`config.mk`:
```
export PLATFORM = ihp-sg13g2
export DESIGN_NAME = mmc1_mapper_gen_flat
export DESIGN_NICKNAME = d
export VERILOG_FILES = /design/src/rtl/mmc1_mapper_gen_pkg.sv /design/src/rtl/mmc1_mapper_gen_if.sv /design/src/rtl/mmc1_mapper_gen_m2_sync.sv /design/src/rtl/mmc1_mapper_gen.sv /design/src/flat_wrapper.sv
export SDC_FILE = /design/constraint.sdc
export NUM_CORES = 1
export LEC_CHECK = 0
export ABC_CLOCK_PERIOD_IN_PS = 2200
export BUFFER_PORTS_ARGS = -buffer_cell sg13g2_buf_2
export CORE_MARGIN = 18
export CORE_UTILIZATION = 60
export CTS_CLUSTER_DIAMETER = 100
export DETAILED_ROUTE_END_ITERATION = 8
export PLACE_DENSITY = 0.89
export SKIP_CTS_REPAIR_TIMING = 1
export SKIP_LAST_GASP = 1
export SLEW_MARGIN = 15
export SYNTH_ARGS = -nofsm -noshare
export SYNTH_HDL_FRONTEND = slang
export SYNTH_SLANG_ARGS = --single-unit
```
`constraint.sdc`:
```
create_clock -name CLK -period 2.2 [get_ports CLK]
set_input_delay 0.44 -clock CLK [delete_from_list [all_inputs] [get_ports CLK]]
set_output_delay 0.44 -clock CLK [all_outputs]
set_load 0.02 [all_outputs]
```
`src/rtl/mmc1_mapper_gen_pkg.sv`:
```
// Shared constants and types for the MMC1-class mapper: register select codes,
// init values, mirroring and PRG mode codes, and the pending-write record.
package mmc1_mapper_gen_pkg;

  localparam logic [1:0] SEL_CTRL = 2'b00;
  localparam logic [1:0] SEL_CHR0 = 2'b01;
  localparam logic [1:0] SEL_CHR1 = 2'b10;
  localparam logic [1:0] SEL_PRG  = 2'b11;

  localparam logic [4:0] SHIFT_INIT = 5'b10000;
  localparam logic [4:0] CTRL_INIT  = 5'b01100;

  localparam logic [1:0] MIR_ONE_LO = 2'b00;
  localparam logic [1:0] MIR_ONE_HI = 2'b01;
  localparam logic [1:0] MIR_VERT   = 2'b10;
  localparam logic [1:0] MIR_HORZ   = 2'b11;

  localparam logic [1:0] PRG_FIX_LO = 2'b10;
  localparam logic [1:0] PRG_FIX_HI = 2'b11;

  typedef struct packed {
    logic       d7;
    logic       d0;
    logic [1:0] sel;
  } wr_req_t;

endpackage

```
`src/rtl/mmc1_mapper_gen_if.sv`:
```
// Cartridge-edge bus bundle: CPU/PPU inputs and bank/CE outputs of the mapper.
// SUROM_OUTER_BANK_EN adds the PRG_A18 outer-bank line.
interface mmc1_mapper_gen_if #(
  parameter int PRG_BANK_W = 4,
  parameter int CHR_BANK_W = 5
);
  logic                  CPU_M2, nCPU_ROMSEL, nCPU_RW;
  logic                  CPU_A14, CPU_A13, CPU_D7, CPU_D0;
  logic                  PPU_A12, PPU_A11, PPU_A10;
  logic [PRG_BANK_W-1:0] PRG_A;
  logic [CHR_BANK_W-1:0] CHR_A;
  logic                  CIRAM_A10, nPRG_CE, nWRAM_CE;
`ifdef SUROM_OUTER_BANK_EN
  logic                  PRG_A18;

  modport master (
    output CPU_M2, nCPU_ROMSEL, nCPU_RW, CPU_A14, CPU_A13, CPU_D7, CPU_D0,
           PPU_A12, PPU_A11, PPU_A10,
    input  PRG_A, CHR_A, CIRAM_A10, nPRG_CE, nWRAM_CE, PRG_A18
  );
  modport slave (
    input  CPU_M2, nCPU_ROMSEL, nCPU_RW, CPU_A14, CPU_A13, CPU_D7, CPU_D0,
           PPU_A12, PPU_A11, PPU_A10,
    output PRG_A, CHR_A, CIRAM_A10, nPRG_CE, nWRAM_CE, PRG_A18
  );
`else
  modport master (
    output CPU_M2, nCPU_ROMSEL, nCPU_RW, CPU_A14, CPU_A13, CPU_D7, CPU_D0,
           PPU_A12, PPU_A11, PPU_A10,
    input  PRG_A, CHR_A, CIRAM_A10, nPRG_CE, nWRAM_CE
  );
  modport slave (
    input  CPU_M2, nCPU_ROMSEL, nCPU_RW, CPU_A14, CPU_A13, CPU_D7, CPU_D0,
           PPU_A12, PPU_A11, PPU_A10,
    output PRG_A, CHR_A, CIRAM_A10, nPRG_CE, nWRAM_CE
  );
`endif
endinterface

```
`src/rtl/mmc1_mapper_gen_m2_sync.sv`:
```
// M2 synchroniser: SYNC_STAGES flop chain into the CLK domain plus one-cycle
// rise/fall pulses derived from the synchronised level.
module mmc1_m2_sync #(
  parameter int SYNC_STAGES = 2
) (
  input  logic CLK,
  input  logic RST,
  input  logic m2_i,
  output logic m2_o,
  output logic rise_o,
  output logic fall_o
);

  logic [SYNC_STAGES-1:0] sync_q;
  logic                   prev_q;

  always_ff @(posedge CLK) begin
    if (RST) begin
      sync_q <= '0;
      prev_q <= 1'b0;
    end else begin
      sync_q <= {sync_q[SYNC_STAGES-2:0], m2_i};
      prev_q <= sync_q[SYNC_STAGES-1];
    end
  end

  assign m2_o   = sync_q[SYNC_STAGES-1];
  assign rise_o =  m2_o & ~prev_q;
  assign fall_o = ~m2_o &  prev_q;

endmodule

```
`src/rtl/mmc1_mapper_gen.sv`:
```
// MMC1-class mapper: oversampled CPU bus, serial register loads with RMW filter,
// combinational bank/CE/mirroring outputs. Optional macro: SUROM_OUTER_BANK_EN.
module mmc1_mapper_gen
  import mmc1_mapper_gen_pkg::*;
#(
  parameter int PRG_BANK_W   = 4,
  parameter int CHR_BANK_W   = 5,
  parameter int SYNC_STAGES  = 2,
  parameter int WRAM_PRESENT = 1
) (
  input logic              CLK,
  input logic              RST,
  mmc1_mapper_gen_if.slave bus
);

  logic       m2_s, m2_fall, m2_rise_unused;
  logic [4:0] shift_q, shift_d, ctrl_q, ctrl_d;
  logic [4:0] chr0_q, chr0_d, chr1_q, chr1_d, prg_q, prg_d;
  wr_req_t    pend_q, pend_d;
  logic       pend_v_q, pend_v_d, dbl_q, dbl_d;

  mmc1_m2_sync #(.SYNC_STAGES(SYNC_STAGES)) u_m2_sync (
    .CLK    (CLK),
    .RST    (RST),
    .m2_i   (bus.CPU_M2),
    .m2_o   (m2_s),
    .rise_o (m2_rise_unused),
    .fall_o (m2_fall)
  );

  always_comb begin
    shift_d  = shift_q;
    ctrl_d   = ctrl_q;
    chr0_d   = chr0_q;
    chr1_d   = chr1_q;
    prg_d    = prg_q;
    pend_d   = pend_q;
    pend_v_d = pend_v_q;
    dbl_d    = dbl_q;
    if (m2_s && !bus.nCPU_ROMSEL && !bus.nCPU_RW) begin
      pend_d.d7  = bus.CPU_D7;
      pend_d.d0  = bus.CPU_D0;
      pend_d.sel = {bus.CPU_A14, bus.CPU_A13};
      pend_v_d   = 1'b1;
    end
    // One commit per M2 cycle; a write right after a write cycle is the RMW echo.
    if (m2_fall) begin
      pend_v_d = 1'b0;
      dbl_d    = pend_v_q;
      if (pend_v_q && !dbl_q) begin
        if (pend_q.d7) begin
          shift_d = SHIFT_INIT;
          ctrl_d  = ctrl_q | CTRL_INIT;
        end else if (!shift_q[0]) begin
          shift_d = {pend_q.d0, shift_q[4:1]};
        end else begin
          shift_d = SHIFT_INIT;
          case (pend_q.sel)
            SEL_CTRL: ctrl_d = {pend_q.d0, shift_q[4:1]};
            SEL_CHR0: chr0_d = {pend_q.d0, shift_q[4:1]};
            SEL_CHR1: chr1_d = {pend_q.d0, shift_q[4:1]};
            default:  prg_d  = {pend_q.d0, shift_q[4:1]};
          endcase
        end
      end
    end
  end

  always_ff @(posedge CLK) begin
    if (RST) begin
      shift_q  <= SHIFT_INIT;
      ctrl_q   <= CTRL_INIT;
      chr0_q   <= '0;
      chr1_q   <= '0;
      prg_q    <= '0;
      pend_q   <= '0;
      pend_v_q <= 1'b0;
      dbl_q    <= 1'b0;
    end else begin
      shift_q  <= shift_d;
      ctrl_q   <= ctrl_d;
      chr0_q   <= chr0_d;
      chr1_q   <= chr1_d;
      prg_q    <= prg_d;
      pend_q   <= pend_d;
      pend_v_q <= pend_v_d;
      dbl_q    <= dbl_d;
    end
  end

  // Full 5-bit bank values are formed first and truncated to the port widths.
  logic [4:0] prg_full, chr_full, chr_sel;
  logic       wram_en;

  always_comb begin
    case (ctrl_q[3:2])
      PRG_FIX_LO: prg_full = bus.CPU_A14 ? prg_q : 5'b0;
      PRG_FIX_HI: prg_full = bus.CPU_A14 ? 5'b11111 : prg_q;
      default:    prg_full = {prg_q[4:1], bus.CPU_A14};
    endcase
    chr_sel  = (ctrl_q[4] && bus.PPU_A12) ? chr1_q : chr0_q;
    chr_full = ctrl_q[4] ? chr_sel : {chr0_q[4:1], bus.PPU_A12};
  end

  always_comb begin
    case (ctrl_q[1:0])
      MIR_ONE_LO: bus.CIRAM_A10 = 1'b0;
      MIR_ONE_HI: bus.CIRAM_A10 = 1'b1;
      MIR_VERT:   bus.CIRAM_A10 = bus.PPU_A10;
      default:    bus.CIRAM_A10 = bus.PPU_A11;
    endcase
  end

  assign wram_en       = ~prg_q[4] & (WRAM_PRESENT != 0);
  assign bus.PRG_A     = prg_full[PRG_BANK_W-1:0];
  assign bus.CHR_A     = chr_full[CHR_BANK_W-1:0];
  assign bus.nPRG_CE   = bus.nCPU_ROMSEL | ~bus.nCPU_RW;
  assign bus.nWRAM_CE  = ~(bus.CPU_M2 & bus.nCPU_ROMSEL & bus.CPU_A14 & bus.CPU_A13 & wram_en);
`ifdef SUROM_OUTER_BANK_EN
  assign bus.PRG_A18   = chr_sel[4];
`endif

  logic unused_bits;
  assign unused_bits = ^{prg_full, chr_full, chr_sel, m2_rise_unused};

endmodule
```
`src/flat_wrapper.sv`:
```
// flat-port wrapper written by rule: the top's interface ports become plain ports
module mmc1_mapper_gen_flat import mmc1_mapper_gen_pkg::*;
#(
  parameter int PRG_BANK_W   = 4,
  parameter int CHR_BANK_W   = 5,
  parameter int SYNC_STAGES  = 2,
  parameter int WRAM_PRESENT = 1
)
  (CLK, RST, bus_CPU_M2, bus_nCPU_ROMSEL, bus_nCPU_RW, bus_CPU_A14, bus_CPU_A13, bus_CPU_D7, bus_CPU_D0, bus_PPU_A12, bus_PPU_A11, bus_PPU_A10, bus_PRG_A, bus_CHR_A, bus_CIRAM_A10, bus_nPRG_CE, bus_nWRAM_CE);
  mmc1_mapper_gen_if #(.PRG_BANK_W(PRG_BANK_W), .CHR_BANK_W(CHR_BANK_W)) bus_i ();
  input logic CLK;
  input logic RST;
  input wire logic [$bits(bus_i.CPU_M2)-1:0] bus_CPU_M2;
  input wire logic [$bits(bus_i.nCPU_ROMSEL)-1:0] bus_nCPU_ROMSEL;
  input wire logic [$bits(bus_i.nCPU_RW)-1:0] bus_nCPU_RW;
  input wire logic [$bits(bus_i.CPU_A14)-1:0] bus_CPU_A14;
  input wire logic [$bits(bus_i.CPU_A13)-1:0] bus_CPU_A13;
  input wire logic [$bits(bus_i.CPU_D7)-1:0] bus_CPU_D7;
  input wire logic [$bits(bus_i.CPU_D0)-1:0] bus_CPU_D0;
  input wire logic [$bits(bus_i.PPU_A12)-1:0] bus_PPU_A12;
  input wire logic [$bits(bus_i.PPU_A11)-1:0] bus_PPU_A11;
  input wire logic [$bits(bus_i.PPU_A10)-1:0] bus_PPU_A10;
  output wire logic [$bits(bus_i.PRG_A)-1:0] bus_PRG_A;
  output wire logic [$bits(bus_i.CHR_A)-1:0] bus_CHR_A;
  output wire logic [$bits(bus_i.CIRAM_A10)-1:0] bus_CIRAM_A10;
  output wire logic [$bits(bus_i.nPRG_CE)-1:0] bus_nPRG_CE;
  output wire logic [$bits(bus_i.nWRAM_CE)-1:0] bus_nWRAM_CE;
  assign bus_i.CPU_M2 = bus_CPU_M2;
  assign bus_i.nCPU_ROMSEL = bus_nCPU_ROMSEL;
  assign bus_i.nCPU_RW = bus_nCPU_RW;
  assign bus_i.CPU_A14 = bus_CPU_A14;
  assign bus_i.CPU_A13 = bus_CPU_A13;
  assign bus_i.CPU_D7 = bus_CPU_D7;
  assign bus_i.CPU_D0 = bus_CPU_D0;
  assign bus_i.PPU_A12 = bus_PPU_A12;
  assign bus_i.PPU_A11 = bus_PPU_A11;
  assign bus_i.PPU_A10 = bus_PPU_A10;
  assign bus_PRG_A = bus_i.PRG_A;
  assign bus_CHR_A = bus_i.CHR_A;
  assign bus_CIRAM_A10 = bus_i.CIRAM_A10;
  assign bus_nPRG_CE = bus_i.nPRG_CE;
  assign bus_nWRAM_CE = bus_i.nWRAM_CE;
  mmc1_mapper_gen #(.PRG_BANK_W(PRG_BANK_W), .CHR_BANK_W(CHR_BANK_W), .SYNC_STAGES(SYNC_STAGES), .WRAM_PRESENT(WRAM_PRESENT)) u_core (.CLK(CLK), .RST(RST), .bus(bus_i));
endmodule
```
==> metrics.md <==
| Metric | Value |
|---|---|
| Post-synthesis simple-gate area fraction | 21.7% |
| Num rows | 19 |
| Hold Path Class | flop to flop |
| RSZ-0062 raised after global routing | no |
| Netlist cell types | 25 |
| Flip-flop and latch area | 1670 sq um |
| Clock sinks | 34 |
| # Taps | 0 |
| Top-Level Pins | 24 |
| Metal3 Wirelength | 2070 microns |
| Clock Latency Late Sink | between 0.2 and 0.25 ns |
| Max-cap violations | 0 |
| Via count | 1347 |
| Routed WL | 5000 microns |
| Metal4 Wirelength | roughly 150 microns |
| Layout fillers | 251 |
| Mapped Area | between 3000 and 4000 sq um |
| Clock Power Share | about a quarter |
| Post-synth top flop | dfrbpq_1 |
| Design Area, Final | 3790 sq um |
| Root Driver | buf_4 |
| CTS tree | built |
| # DRC | 0 |
| Core Footprint | 5210 sq um |
| Fin nets | 256 |
| Initial antenna violation count | 0 |
| Worst-path fanout max | 5 |
| Port bufs | 23 |
| Area of the multi-input gates | 1430 sq um |
| Fin. max-slew vios | 0 |
| Critical path class | primary input to output pin |
| Layout cell share with drive strength beyond 1 | roughly 14% |
| Placed cell areas | 3630 sq um |
| Final Core Density | 72.8% |
| Worst path required time | 1.76 ns |
| Sw Share | around 16% |
| Syn. warnings | 1 |
| Status | complete, no violations |
| GPL Wtd Cong | 0.502 |
| Fin cells | 248 |
| Ant diodes | 0 |
| Compound-Gate Fraction of Synth Area | 10.5% |
| Mapped Avg Cell Area | 18.1 sq um |
| Mux cell area share after synthesis | 12.4% |
| Final Hold Fails | 0 |
| P_leak | 0.104 uW |
| Worst Setup End Kind | output pin |
| Metal2 WL | 2790 microns |
| Sequential element share of the synthesized area | 51.8% |
| Drt initial violations | 90 |
| Die area | 11900 sq um |
| Detailed Place HPWL | 3880 microns |
| Syn Inst Count | 178 |
| CTS H-tree depth | 3 |
| First-pass GRT wire length | 8560 microns |
| Reg power frac | ~70% |
| Initial Util | 61.7% |
| FF+latch count, synth | 34 |
| Clock Skews | 0.00401 ns |
| Final ANT Viol Nets | 0 |
| Global route overflow | 0 |
| Pwr dens | between 300 and 400 nW/um^2 |
| Gr usage total | 6.39% |
| Placed cells | about 230 |
| Vias per Instance | 5.43 |
| Wirelength per Cell | about 20 microns |
| Clock Tree Buf Depth | 2 |
| Sw power | 198 uW |
| Number of global-route vias before repair | 1439 |
| Max-fanout violation count | 0 |
| Main combinational cell family by area after synthesis | simple AND/OR/NAND/NOR gates |
| Die H | about 110 microns |
| Clock transition at the registers of the reported paths | about 0.04 ns |
| Fin Setup TNS | 0 ns |
| Arrival time at the worst endpoint | 0.97 ns |
| Most frequent cells in the layout | dfrbpq_1 (34), tiehi (34), nor2b_1 (29) |
| Worst-Margin Slew | 0.349 ns |
| Max rail drop VDD | 2230 uV |
| Xor/xnor cell area share of the yosys netlist | 0% |
| Crit path time final | roughly 1.4 ns |
| DRT Pass-1 Iters | 4 |
| Slew HR | a little under nine tenths |
| Setup violators final | 0 |
| Combinational fraction of design power | 5.9% |
| Layout overhead on the synthesized area | 17.9% |
| Largest net degree at the start of global routing | 9 |
| Setup crit start kind | primary input |
| Final worst path period share | between 60 and 70% |
| Fmax | between 700 and 800 MHz |
| CTS Buf Count | 9 |
| Die Wd | approximately 110 microns |
| Pint | 1030 uW |
## state kept, by name, indices dropped and copies added (netlist names)
name and cells:
u_core.chr0_q 5, u_core.chr1_q 5, u_core.ctrl_q 5, u_core.dbl_q 1, u_core.pend_q 4, u_core.pend_v_q 1
u_core.prg_q 5, u_core.shift_q 5, u_core.u_m2_sync.prev_q 1, u_core.u_m2_sync.sync_q 2
## cell usage after synthesis, types with 2 or more instances
library cell / count / area, sq um
buf_1: 5 / 36.3
buf_2: 3 / 27.2
nand4_1: 7 / 76.2
nand2_1: 5 / 36.3
mux2_1: 22 / 399
nand2b_1: 7 / 63.5
nor2b_1: 29 / 263
o21ai_1: 8 / 72.6
or4_1: 2 / 29.0
or3_1: 2 / 25.4
a21oi_1: 22 / 200
a21o_1: 2 / 25.4
a221oi_1: 2 / 29.0
nor2_1: 15 / 109
nand3_1: 4 / 36.3
dfrbpq_1: 34 / 1670
## kinds of logic (layout without fill, tap and decap cells)
family                 Yosys count  after routing
AND/OR/NAND/NOR                 75             75
AO/OA/AOI/OAI                   35             35
flip-flops                      34             34
multiplexers                    22             22
buffers and inverters           11             48
other                            1             34
## routing by layer
metal   share of wire (%)  global-route usage, %
Metal2                 56                   17.9
Metal5                  0                      0
Metal4                2.9                  0.121
Metal3                 41                   8.82
## power groups by stage
stage | Combinational, uW | Clock (uW) | Sequential [uW]
global placement | 70.9 | 0 | 857
CTS | 72.4 | 309 | 847
detailed placement | 71.9 | 0 | 857
global route | 82.2 | 344 | 847
finish | 72.7 | 304 | 847
floorplan | 48.1 | 0 | 854
## final timing paths
kind	slack, ns	from	cells past startpoint	endpoint
worst max register to register	1.08	u_core.dbl_q	3	u_core.prg_q[3]
worst max-delay path	0.79	bus_PPU_A12	4	bus_CHR_A[4]
worst min register to register	0.28	u_core.u_m2_sync.sync_q[0]	1	u_core.u_m2_sync.sync_q[1]
worst min-delay path	0.28	u_core.u_m2_sync.sync_q[0]	1	u_core.u_m2_sync.sync_q[1]
## per-stage QoR
stage / power, uW / hold WS [ns] / setup slack (ns)
after global placement: 928 / 0.253 / 0.828
after floorplan: 902 / 0.246 / 0.984
after CTS: 1230 / 0.282 / 0.777
after detailed placement: 929 / 0.269 / 0.780
after global routing: 1270 / 0.290 / 0.758
final: 1220 / 0.278 / 0.785
## worst max-delay path, stage by stage
cell and delay [ns]:
buf_2 0.06, nand2_1 0.18, mux2_1 0.20, buf_2 0.10
## area by class of cell
class | count | area share [%]
clock inverters | 6 | 0.862
clock buffers | 9 | 3.45
tie cells | 34 | 6.51
repair buffers | 32 | 7.23
inverters | 1 | 0.144
flip-flops and latches | 34 | 44.0
multi-input cells | 132 | 37.8
Note: power is estimated with default switching activity, not from simulation.
